## config.mk

```make
export PLATFORM = asap7
export DESIGN_NAME = fetch_unit
export DESIGN_NICKNAME = d
export VERILOG_FILES = /design/src/rtl/core_pkg.sv /design/src/rtl/fetch_queue.sv /design/src/rtl/fetch_unit.sv
export SDC_FILE = /design/constraint.sdc
export NUM_CORES = 1
export LEC_CHECK = 0
export BUFFER_PORTS_ARGS = -buffer_cell BUFx2_ASAP7_75t_R
export CAP_MARGIN = 0
export CORE_AREA = 0.5 0.5 37.4 37.6
export CORNER = TC
export CTS_CLUSTER_DIAMETER = 15
export DETAILED_ROUTE_END_ITERATION = 16
export DIE_AREA = 0 0 37.9 38.1
export GPL_TIMING_DRIVEN = 1
export PLACE_DENSITY_LB_ADDON = 0.08
export SYNTH_ARGS = -nofsm -noshare
export SYNTH_HDL_FRONTEND = slang
export SYNTH_HIERARCHICAL = 1
export SYNTH_MINIMUM_KEEP_SIZE = 0
export SYNTH_SLANG_ARGS = --single-unit
```

## constraint.sdc

```tcl
# times in ps, capacitances in fF
create_clock -name clk -period 835 [get_ports clk]
set_input_delay 83.5 -clock clk [delete_from_list [all_inputs] [get_ports clk]]
set_output_delay 83.5 -clock clk [all_outputs]
set_load 2 [all_outputs]
```

## src/rtl/core_pkg.sv

```systemverilog
// Core-wide widths and the fetch bundle type shared by the front end.
package core_pkg;

  localparam int XLEN         = 32;
  localparam int FETCH_WIDTH  = 2;
  localparam int BUNDLE_BYTES = 4 * FETCH_WIDTH;

  typedef struct {
    logic [XLEN-1:0] pc;
    logic [XLEN-1:0] instr [FETCH_WIDTH];
  } fetch_bundle_t;

endpackage

```

## src/rtl/fetch_queue.sv

```systemverilog
// Small synchronous FIFO of fetch bundles; head is visible combinationally.
// Flush wins over push and pop; a push into a full queue or a pop from an empty one is ignored.
module fetch_queue
  import core_pkg::*;
#(
  parameter int DEPTH = 4
) (
  input  logic                     clk,
  input  logic                     reset,
  input  logic                     push,
  input  fetch_bundle_t            push_bundle,
  input  logic                     pop,
  input  logic                     flush,
  output fetch_bundle_t            head,
  output logic [$clog2(DEPTH):0]   count
);

  localparam int AW = $clog2(DEPTH);
  localparam int CW = AW + 1;

  fetch_bundle_t mem [DEPTH];
  logic [AW-1:0] wr_ptr;
  logic [AW-1:0] rd_ptr;
  logic          do_push;
  logic          do_pop;

  assign do_push = push && !flush && (count != CW'(DEPTH));
  assign do_pop  = pop && !flush && (count != '0);
  assign head    = mem[rd_ptr];

  always_ff @(posedge clk) begin
    if (do_push) begin
      mem[wr_ptr] <= push_bundle;
    end
  end

  // Pointers wrap naturally because DEPTH is a power of two.
  always_ff @(posedge clk or posedge reset) begin
    if (reset) begin
      wr_ptr <= '0;
      rd_ptr <= '0;
      count  <= '0;
    end else if (flush) begin
      wr_ptr <= '0;
      rd_ptr <= '0;
      count  <= '0;
    end else begin
      if (do_push) wr_ptr <= wr_ptr + AW'(1);
      if (do_pop)  rd_ptr <= rd_ptr + AW'(1);
      count <= count + CW'(do_push) - CW'(do_pop);
    end
  end

endmodule

```

## src/rtl/fetch_unit.sv

```systemverilog
// Fetch PC, single-outstanding imem request tracking, stale-response drop, and queue head to decode.
// Requests only issue when a queue slot is reserved for them, so the queue never overflows.
module fetch_unit
  import core_pkg::*;
#(
  parameter logic [XLEN-1:0] RESET_PC = '0,
  parameter int              FQ_DEPTH = 4
) (
  input  logic                        clk,
  input  logic                        reset,
  output logic                        imem_req_valid,
  output logic [XLEN-1:0]             imem_req_addr,
  input  logic                        imem_req_ready,
  input  logic                        imem_resp_valid,
  input  logic [XLEN*FETCH_WIDTH-1:0] imem_resp_data,
  input  logic                        redirect_valid,
  input  logic [XLEN-1:0]             redirect_pc,
  input  logic                        fetch_stall_req,
  output logic [FETCH_WIDTH-1:0]      if_valid,
  output logic [XLEN*FETCH_WIDTH-1:0] if_pc,
  output logic [XLEN*FETCH_WIDTH-1:0] if_instr
);

  localparam int CW = $clog2(FQ_DEPTH) + 1;

  logic [XLEN-1:0] pc_q;
  logic [XLEN-1:0] req_pc_q;
  logic            out_q;
  logic            drop_q;

  logic [CW-1:0]   count;
  fetch_bundle_t   head;
  fetch_bundle_t   push_bundle;
  logic            nonempty;
  logic            pop;
  logic            resp_live;
  logic            push;
  logic            accept;
  logic [CW:0]     used;

  always_comb begin
    push_bundle.pc = req_pc_q;
    for (int i = 0; i < FETCH_WIDTH; i++) begin
      push_bundle.instr[i] = imem_resp_data[i*XLEN +: XLEN];
    end
  end

  assign nonempty  = (count != '0);
  assign pop       = nonempty && !fetch_stall_req;
  assign resp_live = imem_resp_valid && out_q;
  assign push      = resp_live && !drop_q;

  // Slots held by buffered bundles plus the in-flight request, less the one leaving this cycle.
  assign used = {1'b0, count} + {{CW{1'b0}}, out_q} - {{CW{1'b0}}, pop};

  assign imem_req_valid = !reset && !redirect_valid
                          && (used < (CW+1)'(FQ_DEPTH))
                          && (!out_q || push);
  assign imem_req_addr  = pc_q;
  assign accept         = imem_req_valid && imem_req_ready;

  always_ff @(posedge clk or posedge reset) begin
    if (reset) begin
      pc_q     <= RESET_PC;
      req_pc_q <= '0;
      out_q    <= 1'b0;
      drop_q   <= 1'b0;
    end else if (redirect_valid) begin
      pc_q   <= redirect_pc;
      drop_q <= out_q && !imem_resp_valid;
      out_q  <= out_q && !imem_resp_valid;
    end else begin
      if (accept) begin
        out_q    <= 1'b1;
        pc_q     <= pc_q + XLEN'(BUNDLE_BYTES);
        req_pc_q <= pc_q;
      end else if (resp_live) begin
        out_q <= 1'b0;
      end
      if (resp_live && drop_q) begin
        drop_q <= 1'b0;
      end
    end
  end

  fetch_queue #(
    .DEPTH (FQ_DEPTH)
  ) u_fetch_queue (
    .clk         (clk),
    .reset       (reset),
    .push        (push),
    .push_bundle (push_bundle),
    .pop         (pop),
    .flush       (redirect_valid),
    .head        (head),
    .count       (count)
  );

  for (genvar i = 0; i < FETCH_WIDTH; i++) begin : g_lane
    assign if_valid[i]               = nonempty;
    assign if_pc[i*XLEN +: XLEN]     = nonempty ? head.pc + XLEN'(4 * i) : '0;
    assign if_instr[i*XLEN +: XLEN]  = nonempty ? head.instr[i] : '0;
  end

endmodule
```

Yosys cells after proc, flatten, opt, wreduce, memory -nomap -nowiden
Memories as Yosys holds them, arrays and structs flattened.
Cells that the tools add are included.
{ "word_totals": {"input_bits": 102, "memories": 1, "output_inout_bits": 163, "word_cells": 64, "latch_bits": 0, "regBits": 73, "romBits": 0, "mem_bits_rw": 384} }
{ "memory_table": {"columns": ["memory", "depth", "width", "read_ports", "rd_ports_with_merged_regs", "wr", "line", "source"], "rows": [
  ["u_fetch_queue.mem", 4, 96, 1, 0, 1, "fetch_queue.sv:21", "fetch_bundle_t mem [DEPTH];"]
]} }
{ "op_classes": {"n_div": 0, "bitwise": 1, "reduce_logical": 27, "shifts": 0, "mux": 18, "n_mul": 0, "eq_ne": 1, "addsub": 8, "n_lt_le_gt_ge": 1} }
{ "op_table": {"columns": ["op", "n"], "rows": [
  ["$mux 32", 6],
  ["$add 32x3->32 const B", 1],
  ["$add 32x4->32 const B", 1],
  ["$logic_and 1x1->1", 13],
  ["$mux 2", 4],
  ["$reduce_bool 2->1", 4],
  ["$mux 1", 7],
  ["$logic_not 1->1", 6],
  ["$reduce_bool 3->1", 2],
  ["$add 2x1->2 const B", 2],
  ["$add 3x1->4", 1],
  ["$lt 4x3->1 const B", 1],
  ["$sub 4x1->4", 1],
  ["$add 3x1->3", 1],
  ["$mux 3", 1],
  ["$ne 3x3->1 const B", 1],
  ["$sub 3x1->3", 1],
  ["$reduce_and 2->1", 1],
  ["$logic_or 1x1->1", 1],
  ["$not 1->1", 1]
]} }

Logic depth before layout (Yosys ltp)
Gate-level depths: netlist of the first run.
{ "logic_depth": {"ltp_word": 9, "ltp_mapped": 14, "ltp_nobuf": 9} }

Modules after synthesis
The synthesis of the first run kept the hierarchy.
{ "by_module_without_submodules": {"columns": ["module", "instances", "cells_per_inst", "seq_area_each_um2", "area_each_um2"], "rows": [
  ["fetch_queue", 1, 2064, 114.628, 267.106],
  ["fetch_unit", 1, 586, 25.019, 71.150]
]} }

Least setup slack after synthesis of the first run
OpenSTA, ideal clock, no wires.
{ "synth_timing": {"path_kind": "register to output", "startpoint": "register u_fetch_queue.rd_ptr[1]", "endpoint": "output port if_pc[56]", "n_path_buf": 4, "slack_ps": 260.5, "required_time_ps": 751.5, "arrival_time_ps": 491.0, "path_stages_with_launch": 14, "cell_sequence": "DFFASRHQNx1 -> INVx1 -> BUFx2 -> BUFx2 -> OA211x2 -> AO21x1 -> AND4x1 -> AND4x1 -> BUFx2 -> AND4x2 -> BUFx4f -> AND4x1 -> XOR2x2 -> AND2x2"} }
{ "synth_lines": {"columns": ["item", "line", "source"], "rows": [
  ["from (decl)", "fetch_queue.sv:23", "logic [AW-1:0] rd_ptr;"],
  ["from (signal assigned)", "fetch_queue.sv:49", "if (do_pop) rd_ptr <= rd_ptr + AW'(1);"],
  ["to (decl)", "fetch_unit.sv:20", "output logic [XLEN*FETCH_WIDTH-1:0] if_pc,"]
]} }

==> reports/metrics.yaml, run 1 <==
detailed_routing:
  wl_microns: 9440
  vias_per_cell: 7.38
  drc_errors: 0
  wl_per_cell_microns: 2.90
  antenna_left: 0
  first_pass_iters: 4
  drt_iter0_drc: 405
  vias: 24012
sta:
  finalClockSkew_ps: 11.1
  maxSlewHeadroom_pct: 7.71
  rsz0062_at_grt: "no"
  final_max_slew_viol_count: 0
  setup_viol_count_final: 0
  period_share_pct: 91.2
  post-route-min-period_ps: 762
  worst_pin_slew_ps: 295
  finalHoldViolations: 0
  fin_setup_tns_ps: 0
  fmax_mhz: 1310
floorplan:
  die_w_microns: 37.9
  die_h_microns: 38.1
  pin_count: 265
  fp.coreArea_sq_mm: 0.00136
  start_util_pct: 24.8
  rows: 137
  die_area_sq_mm: 0.00144
global_routing:
  grt_pass1_wl_microns: 13800
  grt.overflow.total: 0
  grt_max_degree: 149
  grt_pass1_vias: 22413
  track_usage_pct: 7.66
layout:
  final_cell_mix: "AO21x1, AOI21x1, DFFHQNx1"
  syn_to_final_growth_pct: 10.7
  drive_gt1_share_pct: 25.6
  fin_util_pct: 27.5
  fillCellCount: 6190
  final_nets: 2993
  layout_commonest_cell: "AO21x1"
  n_antenna_cell: 0
critical_path:
  cp_data_arrival_time_ps: 678
  worstSetupEndpoint: "if_pc[62]"
  cp_slowest_cell: "DFFASRHQNx1"
  crit_path_frequent_cell: "AO21x1"
  cp_num_cells: 10
  cp.required_ps: 752
  cp-end-kind: "primary output"
  cp_max_fo: 116
  r2r.worst_path.cells: 7
  crit_type: "reg -> out"
  r2r_slack_ps: 289
  critPathLaunchType: "flip-flop"
  crit_chain: "BUFx3 > BUFx6f > NOR2x1 > AO21x1 > AO21x1 > AND3x1 > AND4x1 > XOR2x2 > AND2x2 > BUFx2"
  worst-path-buf-inv: 3
  path_delay_family: "buffers and inverters"
  crit_start: "u_fetch_queue/rd_ptr[0]"
  max_stage_delay_ps: 135
  r2r-end: "u_fetch_queue/mem[3][44]"
  rr_startpoint: "out_q"
logic_synthesis:
  synth-compound-area-share_pct: 35.2
  ys_ff_latch: 457
  syn_area_sq_um: 338
  synth_xor_area_share_pct: 1.66
  synth_simple_gate_area_share_pct: 12.4
  yosys-top-cells-area: "DFFHQNx1, AO21x1, AOI21x1, DFFASRHQNx1, BUFx2"
  synth_top_area_share_pct: 33.1
  synth_cells: 2650
  yosysTopAreaCell: "DFFHQNx1"
  synth_flop_cell: "DFFHQNx1"
  seq_area_frac_synth_pct: 41.3
  synth_comb_area_leader: "compound AO/OA/AOI/OAI gates"
  ys_types: 38
  synth_warnings: 33
  synth.avg_cell_area_sq_um: 0.128
  async_reset_ff_share_pct: 16.0
  synthAdderAreaFrac_pct: 0.0603
pwr:
  p_leak_nw: 334
  ir_drop_uv: 1670
  power_density_mw_per_mm2: 5360
  p_total_mw: 2.01
cts:
  cts.sinks: 457
  clk_pin_slew_worst_paths_ps: 16
  htree_num_levels: 1
  clockRootBuffer: "BUFx8"
  cts.path.max_buffers: 3
  clock_latency_ps: 105
  cts_buffers: 31
  cts_resized: 0
  cts_tree: "done"
run_status:
  outcome: "completed"
job:
  cap_violations: 0
place:
  hpwl_microns: 5430
  gp_congestion: 0.531
  port_buffers: 264
worst_hold_path:
  worstHoldPathType: "in -> reg"
  hp-start: "imem_resp_data[27]"
sequential cells by signal, indices dropped and copies added (netlist names):
| signal | flops |
|---|---|
| u_fetch_queue/count | 3 |
| u_fetch_queue/mem | 384 |
| u_fetch_queue/rd_ptr | 2 |
| imem_req_addr | 32 |
| req_pc_q | 32 |
| u_fetch_queue/wr_ptr | 2 |
| drop_q | 1 |
| out_q | 1 |
metal layers:
layer / vias to the layer above / wire [microns] / part of all wire, % / global-route usage [%]
M1: 9296 / - / - / -
M3: 903 / 4500 / 48 / 15.6
M2: 13651 / 4250 / 45 / 18.9
M4: 162 / 519 / 5.5 / 1.70
M6: 0 / 0 / 0 / 0
M5: 0 / 177 / 1.9 / 0.932
M7: - / 0 / 0 / 0
final cells by class:
type                            count  area [sq um]  area share (%)
Multi-Input combinational cell   1686           167            44.6
Inverter                          279          12.2            3.27
Clock buffer                       47          13.1            3.49
Clock inverter                      7          1.36           0.362
Sequential cell                   457           140            37.3
Tap cell                          343          10.0            2.67
Timing Repair Buffer              362          27.9            7.45
Tie cell                           73          3.19           0.853
where the power goes:
group          switching (mW)  total (mW)  internal (mW)
sequential             0.0960       0.936          0.840
combinational           0.227       0.476          0.249
clock                   0.258       0.593          0.335
total                   0.580        2.01           1.43
timing repair:
action                    CTS  global route
setup buffers               0             0
hold endpoints to repair  251             2
hold buffers               67             1
worst min path at each step:
| stage | end | slack [ps] | cells past startpoint |
|---|---|---|---|
| floorplan | req_pc_q[4] | 56 | 1 |
| global placement | req_pc_q[3] | 59 | 1 |
| detailed placement | req_pc_q[3] | 60 | 1 |
| CTS | imem_req_addr[25] | 0.1 | 3 |
| global route | u_fetch_queue/mem[1][59] | 1 | 2 |
| finish | u_fetch_queue/mem[1][59] | 11 | 2 |
logic make-up (layout without fill, tap and decap cells):
family / count (synthesis) / in the layout
buffers and inverters: 505 / 695
other: 2 / 73
DFF: 457 / 457
xor gates and xnor gates: 35 / 35
and+or+nand+nor: 470 / 470
adders and majority gates: 1 / 1
AOI/OAI and AO/OA: 1180 / 1180
stage by stage:
step | cells | area, sq um | worst slack [ps] | hold slack (ps)
2_1_floorplan | 2721 | 341 | 261 | 56.0
3_3_place_gp | 3131 | 355 | 168 | 59.3
3_5_place_dp | 3131 | 355 | 168 | 59.5
4_1_cts | 3252 | 374 | 47.8 | 0.114
5_1_grt | 3254 | 374 | 43.3 | 0.967
6_report | 3254 | 374 | 73.5 | 10.8
synthesized netlist by cell type (all sizes together) (19+ instances only):
library cell / number
NOR2: 113
DFFASRHQN: 73
XOR2: 22
INV: 279
AO21: 626
OA211: 101
DFFHQN: 384
BUF: 226
AOI21: 391
OA21: 31
NAND2: 133
AND3: 19
AND2: 148
(Power assumes the default switching activity.)
==> run 2, diff against run 1 <==
- BUFFER_PORTS_ARGS: -buffer_cell BUFx2_ASAP7_75t_R -> -buffer_cell BUFx3_ASAP7_75t_R
==> run 2 against run 1 <==
Clock skew decreased by 0.22 ps. Non-clock buffer count grew 7. Worst hold slack got worse by 0.30 ps. Critical path depth is the same. The flow now finishes with violations (max-slew violations). Maximum frequency is 3.8% lower. Wire length up 0.31%. First-iteration DRC count shrank 11%. Sequential cell count stayed put. Highest routed layer unchanged. Via count rose by 1.1%. Register-to-register slack got worse by 35 ps. Sequential power barely moved.
==> reports/metrics.yaml, run 2 (synthesized netlist as in run 1, its figures left out) <==
place:
  hpwl_microns: 5620
  gp_congestion: 0.552
  post-place-ws_ps: 172
  port_buffers: 264
sta:
  finalHoldViolations: 0
  rsz0062_at_grt: "no"
  period_share_pct: 94.8
  maxSlewHeadroom_pct: -10.7
  post-route-min-period_ps: 791
  finalClockSkew_ps: 10.9
  setup_viol_count_final: 0
  final_max_slew_viol_count: 57
  fin_setup_tns_ps: 0
  timing.final.ws_setup_ps: 43.6
  fmax_mhz: 1260
  worst_hold_slack_ps: 10.5
  worst_pin_slew_ps: 354
cts:
  clk_pin_slew_worst_paths_ps: 16
  cts.path.max_buffers: 3
  clockRootBuffer: "BUFx8"
  cts.sinks: 457
  cts_resized: 0
  cts_tree: "done"
  cts_buffers: 30
  htree_num_levels: 1
  clock_latency_ps: 105
detailed_routing:
  wl_microns: 9470
  antenna_left: 0
  vias_per_cell: 7.45
  drt_iter0_drc: 361
  wl_per_cell_microns: 2.90
  vias: 24286
  first_pass_iters: 4
  drc_errors: 0
layout:
  n_antenna_cell: 0
  fin_util_pct: 27.8
  final_nets: 2999
  final_cell_mix: "AO21x1, AOI21x1, DFFHQNx1"
  fillCellCount: 6138
  largest_reg_flops: 384
  drive_gt1_share_pct: 25.8
  layout_commonest_cell: "AO21x1"
  largest-register: "u_fetch_queue/mem"
  syn_to_final_growth_pct: 11.9
pwr:
  p_total_mw: 2.02
  p_leak_nw: 348
  ir_drop_uv: 1680
  power_density_mw_per_mm2: 5330
critical_path:
  cp_num_cells: 10
  cp_data_arrival_time_ps: 708
  cp_max_fo: 147
  r2r-end: "u_fetch_queue/mem[1][44]"
  cp_slowest_cell: "AND4x2"
  crit_chain: "BUFx10 > NAND2x1 > OA211x2 > AO21x1 > AND4x1 > AND4x2 > AND5x1 > XOR2x2 > AND2x2 > BUFx3"
  max_stage_delay_ps: 73
  crit_type: "reg -> out"
  r2r.worst_path.cells: 7
  critPathLaunchType: "flip-flop"
  worstSetupEndpoint: "if_pc[52]"
  r2r_slack_ps: 254
  path_delay_family: "simple AND/OR/NAND/NOR gates"
  rr_startpoint: "out_q"
  cp.required_ps: 752
  crit_start: "u_fetch_queue/rd_ptr[0]"
  worst-path-buf-inv: 2
  cp-end-kind: "primary output"
global_routing:
  grt_max_degree: 148
  grt_pass1_wl_microns: 13800
  grt_pass1_vias: 22552
  grt.overflow.total: 0
  track_usage_pct: 7.72
run_status:
  violations: "max-slew violations"
  outcome: "finished with violations"
floorplan:
  rows: 137
  die_w_microns: 37.9
  start_util_pct: 24.8
  fp.coreArea_sq_mm: 0.00136
  die_h_microns: 38.1
  pin_count: 265
  die_area_sq_mm: 0.00144
job:
  cap_violations: 0
worst_hold_path:
  worstHoldPathType: "in -> reg"
[run 2: cell types whose count changed in the layout (fill, tap and decap cells not counted)]
| cell | delta |
|---|---|
| CKINVDCx5p33 | -1 |
| BUFx10 | +4 |
| INVx5 | -1 |
| INVx3 | +1 |
| BUFx4f | -2 |
| BUFx2 | -258 |
| BUFx6f | -5 |
| BUFx3 | +269 |
| CKINVDCx6p67 | -2 |
| BUFx8 | +3 |
[run 2: worst reg2reg max path, stage by stage, from the launching register on]
cell	delay, ps
DFFASRHQNx1	61
INVx1	23
AND3x1	49
OA211x2	85
BUFx3	101
BUFx6f	102
AOI21x1	119
AO21x1	30
[run 2: timing repair]
item / in CTS / in global routing
setup endpoints to repair: 0 / 12
setup buffers: 0 / 1
hold endpoints to repair: 284 / 0
hold buffers: 72 / 0
[run 2: per-stage QoR]
stage	area (sq um)	std cells
detailed placement	359	3133
global route	378	3262
CTS	378	3260
finish	378	3262
global placement	359	3133
floorplan	341	2721
[run 2: cell type report]
type	instances	area, sq um	share of cell area [%]
clock buffer	51	13.7	3.63
clock inverter	4	0.306	0.0809
inverter	279	12.2	3.24
multi-input combinational	1686	167	44.1
sequential	457	140	36.9
tap	343	10.0	2.64
tie	73	3.19	0.844
timing repair buffer	369	32.3	8.55
[run 2: worst min-delay path by stage]
stage	start	endpoint	slack [ps]	cells past startpoint
floorplan	req_pc_q[4]	req_pc_q[4]	56	1
global placement	req_pc_q[4]	req_pc_q[4]	59	1
detailed placement	req_pc_q[4]	req_pc_q[4]	60	1
CTS	redirect_pc[2]	imem_req_addr[2]	0.05	3
global route	redirect_pc[0]	imem_req_addr[0]	0.2	3
finish	redirect_pc[2]	imem_req_addr[2]	10	3
[run 2: routing by layer]
layer / GRT usage (%) / up-vias / routed length (microns)
M1: - / 9311 / -
M2: 19.1 / 13773 / 4210
M3: 15.5 / 1026 / 4480
M4: 1.74 / 176 / 568
M5: 1.12 / 0 / 214
M6: 0 / 0 / 0
M7: 0 / - / 0
[run 2: report_power, final]
group | internal (mW) | switching (mW) | leakage [nW]
logic | 0.255 | 0.229 | 230
registers | 0.840 | 0.0958 | 96.7
clock network | 0.347 | 0.250 | 21.6
total | 1.44 | 0.575 | 348
==> run 3, diff against run 2 <==
- MAX_ROUTING_LAYER: default -> M5
==> run 3 against run 2 <==
The flow now finishes without violations. Non-clock buffer count increased by 2. Worst hold slack improved by 1.1 ps. Cell area decreased by 0.52%. Utilization decreased by 0.15 points. Sequential power about the same. Wire length increased by 1.3%. Worst setup slack improved by 7.3 ps. Register-to-register slack got worse by 19 ps. Maximum frequency increased by 0.94%. Power decreased by 3.1%. Largest cell class unchanged. Highest routed layer unchanged.
==> reports/metrics.yaml, run 3 (synthesized netlist as in run 1, its figures left out) <==
floorplan:
  die_w_microns: 37.9
  die_h_microns: 38.1
  rows: 137
  fp.coreArea_sq_mm: 0.00136
  pin_count: 265
  die_area_sq_mm: 0.00144
  start_util_pct: 24.8
layout:
  final_nets: 3001
  largest_reg_flops: 384
  regArea_sq_um: 140
  largest-register: "u_fetch_queue/mem"
  fin_util_pct: 27.6
  multiInputGateArea_sq_um: 167
  final_cell_mix: "AO21x1, AOI21x1, DFFHQNx1"
  syn_to_final_growth_pct: 11.3
  n_antenna_cell: 0
  layout_commonest_cell: "AO21x1"
  fillCellCount: 6152
  fin_area_sq_um: 376
  drive_gt1_share_pct: 25.8
detailed_routing:
  drt_iter0_drc: 429
  wl_m4_microns: 536
  vias: 24015
  wl_per_cell_microns: 2.94
  vias_per_cell: 7.36
  first_pass_iters: 3
  wl_microns: 9600
  antenna_left: 0
  wl_m3_microns: 4560
  wl_m2_microns: 4290
  drc_errors: 0
critical_path:
  r2r-end: "u_fetch_queue/mem[0][48]"
  critPathLaunchType: "flip-flop"
  cp_data_arrival_time_ps: 701
  cp_max_fo: 89
  rr_startpoint: "out_q"
  r2r_slack_ps: 235
  cp.required_ps: 752
  cp-end-kind: "primary output"
  crit_type: "reg -> out"
  r2r.worst_path.cells: 7
cts:
  cts.sinks: 457
  clockRootBuffer: "BUFx8"
  cts_buffers: 30
  cts.path.max_buffers: 3
  cts_hold_buf: 76
  cts_tree: "done"
  htree_num_levels: 1
  clock_latency_ps: 104
  clk_pin_slew_worst_paths_ps: 18
  cts_setup_buffers: 0
  cts_resized: 0
run_status:
  outcome: "completed"
sta:
  finalClockSkew_ps: 10.8
  period_share_pct: 93.9
  worst_hold_slack_ps: 11.6
  maxSlewHeadroom_pct: 15.7
  fin_setup_tns_ps: 0
  worst_pin_slew_ps: 270
  finalHoldViolations: 0
  setup_viol_count_final: 0
  final_max_slew_viol_count: 0
  post-route-min-period_ps: 784
  fmax_mhz: 1280
  rsz0062_at_grt: "no"
global_routing:
  grt-busiest-layer: "M2"
  grt_pass1_wl_microns: 13900
  grt_use_m4_pct: 1.65
  grt_use_m2_pct: 19.2
  grt.overflow.total: 0
  grt_pass1_vias: 22426
  grt_max_degree: 128
  track_usage_pct: 10.1
  grt_util_m3_pct: 15.8
place:
  port_buffers: 264
  place_area_sq_um: 359
  hpwl_microns: 5700
  gp_congestion: 0.596
worst_hold_path:
  min_to: "imem_req_addr[25]"
  hp-start: "redirect_pc[25]"
  worstHoldPathType: "in -> reg"
  min_path_cells: 3
job:
  cap_violations: 0
pwr:
  ir_drop_uv: 2000
  p_leak_nw: 344
  power_density_mw_per_mm2: 5200
  p_total_mw: 1.96
run 3: changes by cell type in the layout (fill, tap and decap cells not counted), sizes merged:
| cell | delta |
|---|---|
| CKINVDC | +1 |
| INV | +4 |
| BUF | -5 |
run 3: where the power goes:
group	internal, mW	total, mW	switching, mW
Clock	0.283	0.537	0.254
Combinational	0.255	0.482	0.227
Sequential	0.840	0.936	0.0962
Total	1.38	1.96	0.577
run 3: worst max-delay path, stage by stage (launching register included):
cell,delay (ps)
DFFASRHQNx1,115
BUFx6f,57
NAND2x1,41
OA211x2,33
AO21x1,27
AND4x1,59
AND4x2,73
AND5x1,52
XOR2x2,29
AND2x2,19
BUFx3,20
run 3: final cells by class:
cell class | instances | area share [%]
Sequential cell | 457 | 37.1
Clock buffer | 44 | 2.96
Inverter | 279 | 3.25
Tap cell | 343 | 2.66
Timing Repair Buffer | 371 | 8.53
Tie cell | 73 | 0.848
Clock inverter | 9 | 0.306
Multi-Input combinational cell | 1686 | 44.4
run 3: metrics by stage:
stage          instances  worst slack, ps
5_1_grt             3262             16.4
3_3_place_gp        3133              183
2_1_floorplan       2721              261
4_1_cts             3262             57.1
6_report            3262             50.9
3_5_place_dp        3133              176
run 3: metal layers:
| metal | vias to the layer above | share of wire [%] |
|---|---|---|
| M4 | 168 | 5.6 |
| M2 | 13596 | 45 |
| M6 | 0 | 0 |
| M1 | 9312 | - |
| M3 | 939 | 48 |
| M5 | 0 | 2.2 |
| M7 | - | 0 |
run 3: worst max-delay path by stage:
stage,startpoint,to,slack [ps],cells past startpoint
after floorplan,u_fetch_queue/rd_ptr[1],if_pc[56],261,13
after global placement,u_fetch_queue/rd_ptr[1],if_pc[52],183,10
after detailed placement,u_fetch_queue/rd_ptr[1],if_pc[52],176,10
after CTS,u_fetch_queue/rd_ptr[1],if_pc[63],57,11
after global routing,u_fetch_queue/rd_ptr[0],if_pc[52],16,10
final,u_fetch_queue/rd_ptr[0],if_pc[52],51,10
